===== src/rtl/fifo_pkg.sv =====
// Shared FIFO defaults and the pointer-width helper.
package fifo_pkg;

   localparam int unsigned FIFO_WIDTH = 16;
   localparam int unsigned FIFO_DEPTH = 8;

   // Address bits needed to index n entries, never less than one.
   function automatic int unsigned ptr_width(input int unsigned n);
      return (n > 1) ? $clog2(n) : 1;
   endfunction

endpackage


===== src/rtl/fifo_if.sv =====
// FIFO handshake bundle. Optional FIFO_ERR_FLAGS_EN adds overflow_o/underflow_o.
interface fifo_if
   import fifo_pkg::*;
#(
   parameter int unsigned width = FIFO_WIDTH,
   parameter int unsigned depth = FIFO_DEPTH
) ();

   localparam int unsigned cnt_w = $clog2(depth + 1);

   logic [width-1:0] dato_i;
   logic             push_i;
   logic             pop_i;
   logic [width-1:0] dato_o;
   logic             full_o;
   logic             empty_o;
   logic [cnt_w-1:0] count_o;
`ifdef FIFO_ERR_FLAGS_EN
   logic             overflow_o;
   logic             underflow_o;

   modport master (
      output dato_i, push_i, pop_i,
      input  dato_o, full_o, empty_o, count_o, overflow_o, underflow_o
   );
   modport slave (
      input  dato_i, push_i, pop_i,
      output dato_o, full_o, empty_o, count_o, overflow_o, underflow_o
   );
`else
   modport master (
      output dato_i, push_i, pop_i,
      input  dato_o, full_o, empty_o, count_o
   );
   modport slave (
      input  dato_i, push_i, pop_i,
      output dato_o, full_o, empty_o, count_o
   );
`endif

endinterface


===== src/rtl/fifo_mem.sv =====
// FIFO storage: one synchronous write port, one asynchronous read port, no reset.
module fifo_mem
   import fifo_pkg::*;
#(
   parameter int unsigned width = FIFO_WIDTH,
   parameter int unsigned depth = FIFO_DEPTH,
   localparam int unsigned aw   = ptr_width(depth)
) (
   input  logic             clk,
   input  logic             we,
   input  logic [aw-1:0]    waddr,
   input  logic [width-1:0] wdata,
   input  logic [aw-1:0]    raddr,
   output logic [width-1:0] rdata
);

   logic [width-1:0] mem [depth];

   always_ff @(posedge clk) begin
      if (we) mem[waddr] <= wdata;
   end

   assign rdata = mem[raddr];

endmodule


===== src/rtl/fifo.sv =====
// First-word-fall-through FIFO with any depth 2..256 and synchronous active-low reset.
// Optional FIFO_ERR_FLAGS_EN adds sticky overflow/underflow flags.
module fifo
   import fifo_pkg::*;
#(
   parameter int unsigned width = FIFO_WIDTH,
   parameter int unsigned depth = FIFO_DEPTH
) (
   input logic   clk,
   input logic   rst_n,
   fifo_if.slave bus
);

   localparam int unsigned aw = ptr_width(depth);
   localparam int unsigned cw = $clog2(depth + 1);
   localparam logic [aw-1:0] last_ptr = aw'(depth - 1);
   localparam logic [aw-1:0] ptr_one  = aw'(1);
   localparam logic [cw-1:0] full_cnt = cw'(depth);
   localparam logic [cw-1:0] cnt_one  = cw'(1);

   logic [aw-1:0]    wr_ptr_q, wr_ptr_d;
   logic [aw-1:0]    rd_ptr_q, rd_ptr_d;
   logic [cw-1:0]    count_q, count_d;
   logic             full, empty;
   logic             do_push, do_pop;
   logic [width-1:0] rd_data;

   assign full    = (count_q == full_cnt);
   assign empty   = (count_q == '0);
   assign do_pop  = bus.pop_i & ~empty;
   // A pop on the same edge frees the slot, so a full FIFO still takes the push.
   assign do_push = bus.push_i & (~full | bus.pop_i);

   always_comb begin
      wr_ptr_d = wr_ptr_q;
      rd_ptr_d = rd_ptr_q;
      count_d  = count_q;
      if (do_push) wr_ptr_d = (wr_ptr_q == last_ptr) ? '0 : wr_ptr_q + ptr_one;
      if (do_pop)  rd_ptr_d = (rd_ptr_q == last_ptr) ? '0 : rd_ptr_q + ptr_one;
      unique case ({do_push, do_pop})
         2'b10:   count_d = count_q + cnt_one;
         2'b01:   count_d = count_q - cnt_one;
         default: count_d = count_q;
      endcase
   end

   always_ff @(posedge clk) begin
      if (!rst_n) begin
         wr_ptr_q <= '0;
         rd_ptr_q <= '0;
         count_q  <= '0;
      end else begin
         wr_ptr_q <= wr_ptr_d;
         rd_ptr_q <= rd_ptr_d;
         count_q  <= count_d;
      end
   end

   fifo_mem #(
      .width(width),
      .depth(depth)
   ) u_mem (
      .clk  (clk),
      .we   (do_push & rst_n),
      .waddr(wr_ptr_q),
      .wdata(bus.dato_i),
      .raddr(rd_ptr_q),
      .rdata(rd_data)
   );

   assign bus.dato_o  = empty ? '0 : rd_data;
   assign bus.full_o  = full;
   assign bus.empty_o = empty;
   assign bus.count_o = count_q;

`ifdef FIFO_ERR_FLAGS_EN
   logic overflow_q, underflow_q;

   always_ff @(posedge clk) begin
      if (!rst_n) begin
         overflow_q  <= 1'b0;
         underflow_q <= 1'b0;
      end else begin
         if (bus.push_i & full & ~bus.pop_i) overflow_q  <= 1'b1;
         if (bus.pop_i & empty)              underflow_q <= 1'b1;
      end
   end

   assign bus.overflow_o  = overflow_q;
   assign bus.underflow_o = underflow_q;
`endif

endmodule


===== src/flat_wrapper.sv =====
// flat-port wrapper written by rule: the top's interface ports become plain ports
module fifo_flat import fifo_pkg::*;
#(
   parameter int unsigned width = FIFO_WIDTH,
   parameter int unsigned depth = FIFO_DEPTH
)
  (clk, rst_n, bus_dato_i, bus_push_i, bus_pop_i, bus_dato_o, bus_full_o, bus_empty_o, bus_count_o);
  fifo_if #(.width(width), .depth(depth)) bus_i ();
  input logic clk;
  input logic rst_n;
  input wire logic [$bits(bus_i.dato_i)-1:0] bus_dato_i;
  input wire logic [$bits(bus_i.push_i)-1:0] bus_push_i;
  input wire logic [$bits(bus_i.pop_i)-1:0] bus_pop_i;
  output wire logic [$bits(bus_i.dato_o)-1:0] bus_dato_o;
  output wire logic [$bits(bus_i.full_o)-1:0] bus_full_o;
  output wire logic [$bits(bus_i.empty_o)-1:0] bus_empty_o;
  output wire logic [$bits(bus_i.count_o)-1:0] bus_count_o;
  assign bus_i.dato_i = bus_dato_i;
  assign bus_i.push_i = bus_push_i;
  assign bus_i.pop_i = bus_pop_i;
  assign bus_dato_o = bus_i.dato_o;
  assign bus_full_o = bus_i.full_o;
  assign bus_empty_o = bus_i.empty_o;
  assign bus_count_o = bus_i.count_o;
  fifo #(.width(width), .depth(depth)) u_core (.clk(clk), .rst_n(rst_n), .bus(bus_i));
endmodule

===== config.mk =====
export PLATFORM = asap7
export DESIGN_NAME = fifo_flat
export DESIGN_NICKNAME = d
export VERILOG_FILES = /design/src/rtl/fifo_pkg.sv /design/src/rtl/fifo_if.sv /design/src/rtl/fifo_mem.sv /design/src/rtl/fifo.sv /design/src/flat_wrapper.sv
export SDC_FILE = /design/constraint.sdc
export NUM_CORES = 1
export LEC_CHECK = 0
export BUFFER_PORTS_ARGS = -buffer_cell BUFx2_ASAP7_75t_R
export CAP_MARGIN = 5
export CORE_ASPECT_RATIO = 1.25
export CORE_UTILIZATION = 30
export CORNER = BC
export CTS_CLUSTER_SIZE = 20
export DETAILED_ROUTE_END_ITERATION = 12
export PLACE_DENSITY_LB_ADDON = 0.25
export SLEW_MARGIN = 20
export SYNTH_ARGS = -nofsm -noshare
export SYNTH_HDL_FRONTEND = slang
export SYNTH_SLANG_ARGS = --single-unit

===== constraint.sdc =====
# times in ps, capacitances in fF
create_clock -name clk -period 290 [get_ports clk]
set_input_delay 14.5 -clock clk [delete_from_list [all_inputs] [get_ports clk]]
set_output_delay 14.5 -clock clk [all_outputs]
set_load 3 [all_outputs]

Word-level counts from Yosys, hierarchy flattened

Memories as Yosys holds them, arrays and structs flattened. A register that Yosys moved wholly into a read port is not among the register bits.
Cells that the tools add are included.

Word-level logic and storage cells: 29
Flip-flop bits (word level): 10
Output and inout port bits: 22
Bits in writable memories: 128
Memories kept: 1
Input port bits: 20
Memory bits (read-only): 0
Latch bits: 0

Memory list:

| name             | words | width | read ports | clocked after Yosys merged registers in | write ports | RTL line       | source |
|---|---|---|---|---|---|---|---|
| u_core.u_mem.mem | 8     | 16    | 1          | 1                                       | 1           | fifo_mem.sv:17 | `logic [width-1:0] mem [depth];` |

$add $sub $neg: 4
Shift operators: 0
Order comparisons: 0
Bitwise operators: 6
Reductions and logical operators: 2
Div/mod/pow operators: 0
Eq/ne operators: 5
Multiply operators: 0
Muxes and demuxes: 8

Operators by type and width:

| operator                                         | count |
|---|---|
| 2-to-1 mux 16 bit                                | 1 |
| 2-to-1 mux 3 bit                                 | 4 |
| case mux 4 bit (2 select lines)                  | 1 |
| adder 3 x 1 -> 3 bit, second input constant      | 2 |
| == test 3 bit, second input constant             | 2 |
| adder 4 x 1 -> 4 bit, second input constant      | 1 |
| == test 4 bit, second input constant             | 1 |
| zero test 4 bit                                  | 1 |
| subtractor 4 x 1 -> 4 bit, second input constant | 1 |
| bitwise AND 1 bit                                | 3 |
| == test 2 x 1 -> 1 bit, second input constant    | 1 |
| == test 2 bit, second input constant             | 1 |
| 2-to-1 mux 1 bit                                 | 2 |
| inverter 1 bit                                   | 2 |
| nonzero test 2 bit                               | 1 |
| bitwise OR 1 bit                                 | 1 |

Longest topological paths before layout

Gate-level depths: netlist of run 1.

Depth in word-level cells: 7
Gate-level depth with buffers: 11
Gate-level depth less buffers: 11

Modules after synthesis

From an unflattened synthesis of run 1, not the netlist that was laid out.

Cell total of the unflattened synthesis: 744
Area, all modules: 95.062 um2

Modules (own cells, without submodules):

| module   | cells each | sequential area each (um2) | area an instance (um2) | times used |
|---|---|---|---|---|
| fifo_mem | 652        | 37.325                     | 84.506                 | 1 |
| fifo     | 92         | 2.916                      | 10.556                 | 1 |

Worst setup path after synthesis of run 1

OpenSTA, ideal clock, no wires.

Path kind: register -> register
From: register u_core.count_q[0] (netlist: u_core.bus.count_o[0])
To: register u_core.count_q[2] (netlist: u_core.bus.count_o[2])
Arrival time: 253.1 ps
Stages on the path, launching flop included: 12
Path slack: 21.8 ps
Period minus slack after synthesis: 268.2 ps
Required time: 275.0 ps
Library setup time: 15.0 ps
Buffers on the path: 0
Path through: DFFHQNx1 > AND3x1 > NAND2x2 > INVx2 > OR2x2 > NOR2x1 > FAx1 > INVx1 > OR4x1 > OA211x2 > XNOR2x1 > AND2x2

Elaborated cells between the ends (all ways): 13
Those cells by class: add/sub (2); eq/ne (3); mux (1); bitwise (5); reduce/logical (2)

RTL lines:

| item                                                                  | RTL line           | source |
|---|---|---|
| from (decl)                                                           | fifo.sv:23         | `logic [cw-1:0] count_q, count_d;` |
| from (signal assigned)                                                | fifo.sv:55         | `count_q <= count_d;` |
| zero test 4 bit *                                                     | fifo.sv:29         | `assign empty = (count_q == '0);` |
| via bus_empty_o                                                       | flat_wrapper.sv:16 | `output wire logic [$bits(bus_i.empty_o)-1:0] bus_empty_o;` |
| inverter 1 bit *                                                      | fifo.sv:30         | `assign do_pop = bus.pop_i & ~empty;` |
| bitwise AND 1 bit *                                                   | fifo.sv:30         |  |
| == test 2 x 1 -> 1 bit or == test 2 bit (tied branches)               | fifo.sv:40         | `unique case ({do_push, do_pop})` |
| case mux 4 bit (2 select lines) or nonzero test 2 bit (tied branches) | n/a                |  |

The timed path passes the listed nets; every way through them passes the cells marked *.
A chain may end at the register's enable or synchronous reset.

==> results.sh, run 1 <==
export IMPL_ys_flop_type="DFFHQNx1"
export IMPL_worstHoldPathType="in2reg"
export IMPL_leakage_nw=72.7
export IMPL_grt_pass1_wl_um=3090
export IMPL_p_int_w=0.00213
export IMPL_synthCells=756
export IMPL_dieWidth_um=18.0
export IMPL_worst_slew_pin_slew_ps=117
export IMPL_nFillCells=1573
export IMPL_relSlewSlack_pct=63.4
export IMPL_drv_cap=0
export IMPL_start_kind="flop"
export IMPL_io_pins=42
export IMPL_vias_per_cell=6.35
export IMPL_swShare_pct=31.3
export IMPL_post_route_util_pct=35.2
export IMPL_wirelength_um=1980
export IMPL_critPathMaxFanout=33
export IMPL_post_place_ws_ps=33.4
export IMPL_clk_pin_slew_ps=13
export IMPL_synth_cell_types=30
export IMPL_pwr_share_seq_pct=37.8
export IMPL_critPathArrivalTime_ps=265
export IMPL_wl_m2_um=856
export IMPL_cts_sinks=141
export IMPL_synth_area_leaders="DFFHQNx1 43%, NOR2x1 10%, OA211x2 8.1%"
export IMPL_period_share_pct=96.5
export IMPL_core_area_um2=319
export IMPL_drc=0
export IMPL_powerDensity_nw_per_um2=27600
export IMPL_synth_area_leader_cell="DFFHQNx1"
export IMPL_register_area_um2=41.1
export IMPL_multi_input_area_um2=47.6
export IMPL_report_final_slew_viol_count=0
export IMPL_antenna_left=0
export IMPL_postSynthAreaPerCell_um2=0.128
export IMPL_clock_latency_ps=66
export IMPL_grt_pass1_vias=6004
export IMPL_grt_overflow_total=0
export IMPL_drtPass1Iterations=4
export IMPL_comb_power_share_pct=36.1
export IMPL_synth_cell_area_um2=96.6
export IMPL_cts_made_buffers=17
export IMPL_dpl_hpwl_um=1220
export IMPL_initial_core_util_pct=30.2
export IMPL_wl_per_cell_um=1.96
export IMPL_fmax_mhz=3570
export IMPL_synth_seq_cells=141
export IMPL_cp_required_ps=276
export IMPL_track_usage_pct=6.21
export IMPL_std_cell_rows=74
export IMPL_chipHeight_um=22.1
export IMPL_vias=6427
export IMPL_skew_ps=7.39
export IMPL_critPathCaptureType="primary output"
export IMPL_dr_wl_m3_um=1000
export IMPL_gp_congestion=0.522
export IMPL_area_growth_pct=16.3
export IMPL_grt_start_max_net_pins=34
export IMPL_switching_power_w=0.000973
export IMPL_dr_wl_m4_um=95
export IMPL_setup_viol=0
export IMPL_ys_seq_area_share_pct=42.6
export IMPL_cts_htree_levels=4
export IMPL_ys_warn_count=1
export IMPL_setup_tns_final_ps=0
export IMPL_peakVddDrop_mv=7.01
export IMPL_layout_setup_ws_ps=10.1
export IMPL_fin_crit_ps=280
export IMPL_io_buffers=41
export IMPL_cts_root_buf="BUFx4"
export IMPL_path_class="reg2out"
export IMPL_status="finished clean"
export IMPL_cts_tree="done"
export IMPL_finalHoldViolations=0
export IMPL_clkPwrFrac_pct=26.1
export IMPL_die_area_um2=398
export IMPL_async_flop_share_pct=0
export IMPL_syn_num_nets=777
export IMPL_diodes=0
export IMPL_clockBufferDepth=2
export IMPL_drive_gt1_share_pct=35.5
export IMPL_drt_iter0_markers=123
export IMPL_final_nets=872
export IMPL_rsz0062_at_grt="false"
export IMPL_synth_top_area_share_pct=42.6
kinds of logic (layout without fill, tap and decap cells):
family	after synthesis	in the layout	share of synthesized area, %
xor gates and xnor gates	8	8	1.34
adders and majority gates	1	1	0.211
and+or+nand+nor	273	273	26.4
AOI/OAI and AO/OA	201	201	21.3
buffers and inverters	132	240	8.20
DFF	141	141	42.6
Yosys cell counts (all sizes together) (2+ instances only):
library cell	instances
AND2	9
NAND2	85
OR3	33
INV	79
NOR2	112
OA211	67
BUF	53
DFFHQN	141
OAI21	2
AND3	22
OR4	3
XNOR2	6
AO21	112
XOR2	2
AND5	5
OA21	18
sequential cells by signal, summed over array words and instances, names as in the netlist, named ones only:
signal and cells:
u_core.rd_ptr_q 3, u_core.wr_ptr_q 3, u_core.bus.count_o 4, u_core.u_mem.mem 128
critical path, cell delays in order, from the launching register on:
cell	delay, ps
DFFHQNx3	67
BUFx6f	29
NAND2x1	10
OA211x2	28
OR3x1	20
AND3x1	13
BUFx2	17
cells in the final DEF (no fill, tap or decap), drive strengths merged, types with 2 or more instances in the layout:
cell | synthesis | layout
BUF | 53 | 155
DFFHQN | 141 | 141
NOR2 | 112 | 112
AO21 | 112 | 112
NAND2 | 85 | 85
INV | 79 | 85
OA211 | 67 | 67
OR3 | 33 | 33
AND3 | 22 | 22
OA21 | 18 | 18
AND2 | 9 | 9
XNOR2 | 6 | 6
AND5 | 5 | 5
OR4 | 3 | 3
OAI21 | 2 | 2
XOR2 | 2 | 2
metrics by stage:
stage	hold WS [ps]	instance area (µm²)	instances	total power [W]
6_report	2.44	112	1012	0.00311
5_1_grt	1.27	112	1012	0.00321
4_1_cts	0.306	112	1010	0.00313
3_5_place_dp	40.0	102	911	0.00229
3_3_place_gp	39.8	102	911	0.00229
2_1_floorplan	18.1	96.6	756	0.00210
repair_timing:
action | 4_1_cts | 5_1_grt
endpoints found under the hold margin | 141 | 6
gates resized for setup | 0 | 1
hold buffers | 67 | 1
setup buffers | 0 | 1
endpoints found under the setup margin | 0 | 10
final timing paths:
path | start | end | cells after the start | slack, ps
setup / recovery | flop | bus_dato_o[6] | 6 | 10
hold / removal | bus_push_i | u_core.bus.count_o[2] | 5 | 2
setup reg to reg | u_core.bus.count_o[1] | u_core.bus.count_o[2] | 11 | 36
hold reg to reg | u_core.u_mem.mem[4][5] | u_core.u_mem.mem[4][5] | 2 | 47
layout make-up:
| class | instances | area share (%) |
|---|---|---|
| multi-input combinational | 483 | 42.3 |
| clock buffer | 26 | 4.59 |
| inverter | 79 | 3.10 |
| clock inverter | 6 | 0.441 |
| tap | 148 | 3.84 |
| sequential | 141 | 36.6 |
| timing repair buffer | 129 | 9.07 |
power groups by stage:
stage / registers [W] / logic (W) / clock network, W
floorplan: 0.00117 / 0.000921 / 0
global placement: 0.00120 / 0.00109 / 0
detailed placement: 0.00120 / 0.00109 / 0
CTS: 0.00118 / 0.00112 / 0.000823
global route: 0.00118 / 0.00118 / 0.000846
finish: 0.00117 / 0.00112 / 0.000811
layer usage:
layer  track usage, %  part of all wire (%)  up-vias
M1                  -                     -     2685
M2               14.2                    43     3521
M3               12.8                    51      192
M4               1.72                   4.8       29
M5               1.46                   1.5        0
M6                  0                     0        0
M7                  0                     0        -
Power figures use the tool's default switching activity.
==> inputs of run 2 (changes only) <==
==> constraint.sdc (replaced) <==
# times in ps, capacitances in fF
create_clock -name clk -period 321 [get_ports clk]
set_input_delay 16.05 -clock clk [delete_from_list [all_inputs] [get_ports clk]]
set_output_delay 16.05 -clock clk [all_outputs]
set_load 3 [all_outputs]
==> run 2 against run 1 <==
First-iteration DRC count shrank 28%. Clock power grew 2.6%. Sequential cell count is the same. Count of clock-buffer cells in the layout shrank 1. Final area shrank 1.1%. Wire length shrank 2.4%. Combinational power shrank 11%. Core utilization shrank 0.40 points. Final cell count shrank 2.6%. Register-to-register slack gained 27 ps.
==> results.sh, run 2 (synthesis gave the netlist of run 1 again) <==
export IMPL_status="finished clean"
export IMPL_start_kind="flop"
export IMPL_track_usage_pct=6.00
export IMPL_fmax_mhz=3270
export IMPL_multi_input_area_um2=47.6
export IMPL_cts_made_buffers=17
export IMPL_std_cell_rows=74
export IMPL_leakage_nw=71.2
export IMPL_io_buffers=41
export IMPL_cp_required_ps=305
export IMPL_vias=6342
export IMPL_core_area_um2=319
export IMPL_slowest_stage="INVx1"
export IMPL_drv_cap=0
export IMPL_layout_commonest_cell="DFFHQNx1"
export IMPL_relSlewSlack_pct=47.4
export IMPL_io_pins=42
export IMPL_peakVddDrop_mv=7.65
export IMPL_wl_per_cell_um=1.96
export IMPL_finalHoldViolations=0
export IMPL_cp_slowest_stage_delay_ps=64
export IMPL_area_growth_pct=15.0
export IMPL_layout_common_cells="140 x DFFHQNx1, 112 x NOR2x1, 96 x BUFx2, 84 x NAND2x1, 82 x AO21x1"
export IMPL_drive_gt1_share_pct=33.4
export IMPL_grt_pass1_vias=5751
export IMPL_die_area_um2=398
export IMPL_cts_root_buf="BUFx4"
export IMPL_whs_ps=0.791
export IMPL_period_share_pct=95.2
export IMPL_clockBufferDepth=2
export IMPL_cts_tree="done"
export IMPL_register_area_um2=41.1
export IMPL_setup_viol=0
export IMPL_cts_setup_buffers=0
export IMPL_initial_core_util_pct=30.2
export IMPL_grt_overflow_total=0
export IMPL_nFillCells=1577
export IMPL_dpl_hpwl_um=1120
export IMPL_chipHeight_um=22.1
export IMPL_report_final_slew_viol_count=0
export IMPL_post_route_util_pct=34.8
export IMPL_clock_latency_ps=65
export IMPL_fin_crit_ps=306
export IMPL_skew_ps=6.38
export IMPL_critPathCaptureType="primary output"
export IMPL_worstHoldPathType="in2reg"
export IMPL_clk_pin_slew_ps=13
export IMPL_path_class="reg2out"
export IMPL_wl_m2_um=921
export IMPL_diodes=0
export IMPL_cts_htree_levels=4
export IMPL_grt_pass1_wl_um=3000
export IMPL_drt_iter0_markers=89
export IMPL_powerDensity_nw_per_um2=25900
export IMPL_worst_slew_pin_slew_ps=168
export IMPL_dr_wl_m3_um=892
export IMPL_dr_wl_m4_um=96
export IMPL_vias_per_cell=6.43
export IMPL_setup_tns_final_ps=0
export IMPL_grt_start_max_net_pins=49
export IMPL_drtPass1Iterations=3
export IMPL_crit_chain="INVx1, OA211x2, OR3x1, AND3x1, BUFx2"
export IMPL_power_w=0.00288
export IMPL_rsz0062_at_grt="false"
export IMPL_largest_reg_flops=128
export IMPL_critPathArrivalTime_ps=290
export IMPL_gp_congestion=0.515
export IMPL_dieWidth_um=18.0
export IMPL_cts_sinks=141
export IMPL_drc=0
export IMPL_antenna_left=0
export IMPL_final_nets=846
export IMPL_wirelength_um=1940
export IMPL_critPathMaxFanout=32
export IMPL_largest_register="u_core.u_mem.mem"
## run 2: worst paths after layout
check | from | cells past startpoint | end | slack (ps)
worst max-delay path | flop | 5 | bus_dato_o[3] | 15
worst min register to register | u_core.u_mem.mem[4][9] | 2 | u_core.u_mem.mem[4][9] | 47
worst max register to register | u_core.bus.count_o[0] | 11 | u_core.bus.count_o[2] | 63
worst min-delay path | bus_dato_i[14] | 4 | u_core.u_mem.mem[5][14] | 0.8
## run 2: per-layer routing
metal | share of wire, % | global-route usage, % | up-vias
M6 | 0 | 0 | 0
M3 | 46 | 11.3 | 189
M1 | - | - | 2632
M5 | 1.4 | 1.25 | 0
M7 | 0 | 0 | -
M2 | 48 | 15.2 | 3500
M4 | 5.0 | 1.67 | 21
## run 2: stage by stage
stage | area [µm²] | instances | setup slack [ps]
2_1_floorplan | 96.6 | 756 | 52.8
3_3_place_gp | 100 | 899 | 60.7
3_5_place_dp | 100 | 899 | 59.4
4_1_cts | 111 | 982 | 17.5
5_1_grt | 111 | 986 | 2.99
6_report | 111 | 986 | 15.3
## run 2: power breakdown
part	total (W)	switching (W)	internal, W	leakage (nW)
logic	0.000995	0.000470	0.000525	45.0
clock network	0.000832	0.000289	0.000543	6.26
registers	0.00106	0.000128	0.000927	19.9
total	0.00288	0.000888	0.00199	71.2
## run 2: cell type report
class | instances | area share, %
multi-input cells | 483 | 42.8
flip-flops and latches | 141 | 37.0
repair buffers | 103 | 7.06
clock buffers | 25 | 5.34
well taps | 148 | 3.89
inverters | 79 | 3.12
clock inverters | 7 | 0.735
## run 2: what timing repair did
action                                 CTS  global route
endpoints found under the hold margin  139            14
gates resized for setup                  0             0
hold buffers                            51             4
## run 2: critical path, delay by kind of cell (launching register included)
family                 cells  cell delay, ps
AOI/OAI and AO/OA          1              60
buffers and inverters      2              83
DFF                        1              39
and+or+nand+nor            2              38
==> inputs of run 3 (changes only) <==
--- a/config.mk
+++ b/config.mk
@@ -7,6 +7,8 @@
 export LEC_CHECK = 0
 export BUFFER_PORTS_ARGS = -buffer_cell BUFx2_ASAP7_75t_R
 export CAP_MARGIN = 5
+export CELL_PAD_IN_SITES_DETAIL_PLACEMENT = 0
+export CELL_PAD_IN_SITES_GLOBAL_PLACEMENT = 1
 export CORE_ASPECT_RATIO = 1.25
 export CORE_UTILIZATION = 30
 export CORNER = BC
@@ -17,3 +19,4 @@
 export SYNTH_ARGS = -nofsm -noshare
 export SYNTH_HDL_FRONTEND = slang
 export SYNTH_SLANG_ARGS = --single-unit
+export TNS_END_PERCENT = 5
==> run 3 against run 2 <==
Clock power up 1%. Sequential power about the same. Worst hold slack better by 0.25 ps. Critical path type unchanged. Largest cell class unchanged. Largest power group unchanged.
==> results.sh, run 3 (synthesis gave the netlist of run 1 again) <==
export IMPL_whs_endpoint="u_core.bus.count_o[3]"
export IMPL_grt_overflow_total=0
export IMPL_diodes=0
export IMPL_powerDensity_nw_per_um2=25900
export IMPL_grt_pass1_wl_um=3110
export IMPL_grt_start_max_net_pins=54
export IMPL_die_area_um2=398
export IMPL_vias=6414
export IMPL_vias_per_cell=6.45
export IMPL_r2r_start="u_core.bus.count_o[0]"
export IMPL_core_area_um2=319
export IMPL_start_kind="flop"
export IMPL_fin_crit_ps=300
export IMPL_cts_resized=0
export IMPL_chipHeight_um=22.1
export IMPL_io_pins=42
export IMPL_rsz0062_at_grt="false"
export IMPL_nFillCells=1588
export IMPL_period_share_pct=93.6
export IMPL_initial_core_util_pct=30.2
export IMPL_dieWidth_um=18.0
export IMPL_clockBufferDepth=2
export IMPL_holdPathStages=3
export IMPL_clk_pin_slew_ps=13
export IMPL_skew_ps=4.08
export IMPL_final_nets=855
export IMPL_fmax_mhz=3330
export IMPL_cts_htree_levels=4
export IMPL_critPathArrivalTime_ps=284
export IMPL_crit_buf_inv=2
export IMPL_worst_slew_pin_slew_ps=166
export IMPL_post_route_util_pct=35.0
export IMPL_critical_path_cell_count=5
export IMPL_critPathMaxFanout=32
export IMPL_drt_iter0_markers=74
export IMPL_worst_r2r_endpoint="u_core.bus.count_o[2]"
export IMPL_finalHoldViolations=0
export IMPL_dpl_hpwl_um=1190
export IMPL_drtPass1Iterations=4
export IMPL_largest_register="u_core.u_mem.mem"
export IMPL_peakVddDrop_mv=7.12
export IMPL_wirelength_um=2040
export IMPL_crit_chain="INVx1, OA211x2, OR3x1, AND3x1, BUFx2"
export IMPL_report_final_slew_viol_count=0
export IMPL_cts_sinks=141
export IMPL_io_buffers=41
export IMPL_track_usage_pct=6.34
export IMPL_grt_pass1_vias=5745
export IMPL_relSlewSlack_pct=48.2
export IMPL_std_cell_rows=74
export IMPL_drv_cap=0
export IMPL_wl_per_cell_um=2.05
export IMPL_cp_required_ps=305
export IMPL_path_class="reg2out"
export IMPL_critPathCaptureType="primary output"
export IMPL_slowest_stage="INVx1"
export IMPL_critical_path_top_delay_family="buffers and inverters"
export IMPL_cts_tree="done"
export IMPL_rr_worst_depth=11
export IMPL_setup_viol=0
export IMPL_layout_common_cells="140 x DFFHQNx1, 112 x NOR2x1, 101 x BUFx2, 84 x NAND2x1, 82 x AO21x1"
export IMPL_r2r_slack_ps=61
export IMPL_drc=0
export IMPL_largest_reg_flops=128
export IMPL_status="finished clean"
export IMPL_antenna_left=0
export IMPL_drive_gt1_share_pct=34.1
export IMPL_setup_tns_final_ps=0
export IMPL_leakage_nw=72.2
export IMPL_worstHoldPathType="in2reg"
export IMPL_clock_latency_ps=63
export IMPL_hp_start="rst_n"
export IMPL_cp_slowest_stage_delay_ps=64
export IMPL_layout_commonest_cell="DFFHQNx1"
export IMPL_cts_made_buffers=17
export IMPL_cts_root_buf="BUFx4"
export IMPL_gp_congestion=0.515
export IMPL_area_growth_pct=15.7
[run 3: worst max path at each step]
stage,slack [ps],end,from
2_1_floorplan,53,u_core.bus.count_o[2],u_core.bus.count_o[0]
3_3_place_gp,61,u_core.bus.count_o[2],u_core.bus.count_o[0]
3_5_place_dp,58,u_core.bus.count_o[2],u_core.bus.count_o[0]
4_1_cts,12,bus_dato_o[13],flop
5_1_grt,3,bus_dato_o[4],flop
6_report,21,bus_dato_o[14],flop
[run 3: metrics by stage]
| stage | instances | power (W) | instance area [µm²] | hold WS [ps] | setup slack (ps) |
|---|---|---|---|---|---|
| final | 995 | 0.00289 | 112 | 1.04 | 20.7 |
| after global routing | 995 | 0.00299 | 112 | 0.0519 | 3.49 |
| after CTS | 995 | 0.00292 | 112 | 0.723 | 12.0 |
| after detailed placement | 904 | 0.00205 | 101 | 41.7 | 57.6 |
| after global placement | 904 | 0.00206 | 101 | 41.4 | 60.8 |
| after floorplan | 756 | 0.00189 | 96.6 | 19.6 | 52.8 |
[run 3: area by class of cell]
type | instances | area [µm²] | share of cell area, %
clock buffer | 29 | 6.44 | 5.77
clock inverter | 3 | 0.219 | 0.196
inverter | 79 | 3.47 | 3.11
multi-input combinational | 483 | 47.6 | 42.6
sequential | 141 | 41.1 | 36.8
tap | 148 | 4.32 | 3.86
timing repair buffer | 112 | 8.57 | 7.67
[run 3: layer usage]
metal  wire [µm]  share of wire, %  vias to the layer above  global-route usage [%]
M5            32               1.6                        0                    1.48
M4            84               4.1                       31                    1.74
M1             -                 -                     2651                       -
M2           934                46                     3555                    15.0
M3           987                48                      177                    12.7
M7             0                 0                        -                       0
M6             0                 0                        0                       0
[run 3: tightest hold or removal path, stage by stage]
cell    delay, ps
BUFx2          10
BUFx2          26
AND2x2         23
[run 3: power breakdown]
part	total, W	internal [W]	switching, W
Combinational	0.000984	0.000523	0.000461
Sequential	0.00106	0.000927	0.000136
Clock	0.000844	0.000567	0.000276
[run 3: timing repair]
action / 4_1_cts / 5_1_grt
hold endpoints to repair: 141 / 0
hold buffers: 59 / 0
setup buffers: 0 / 0
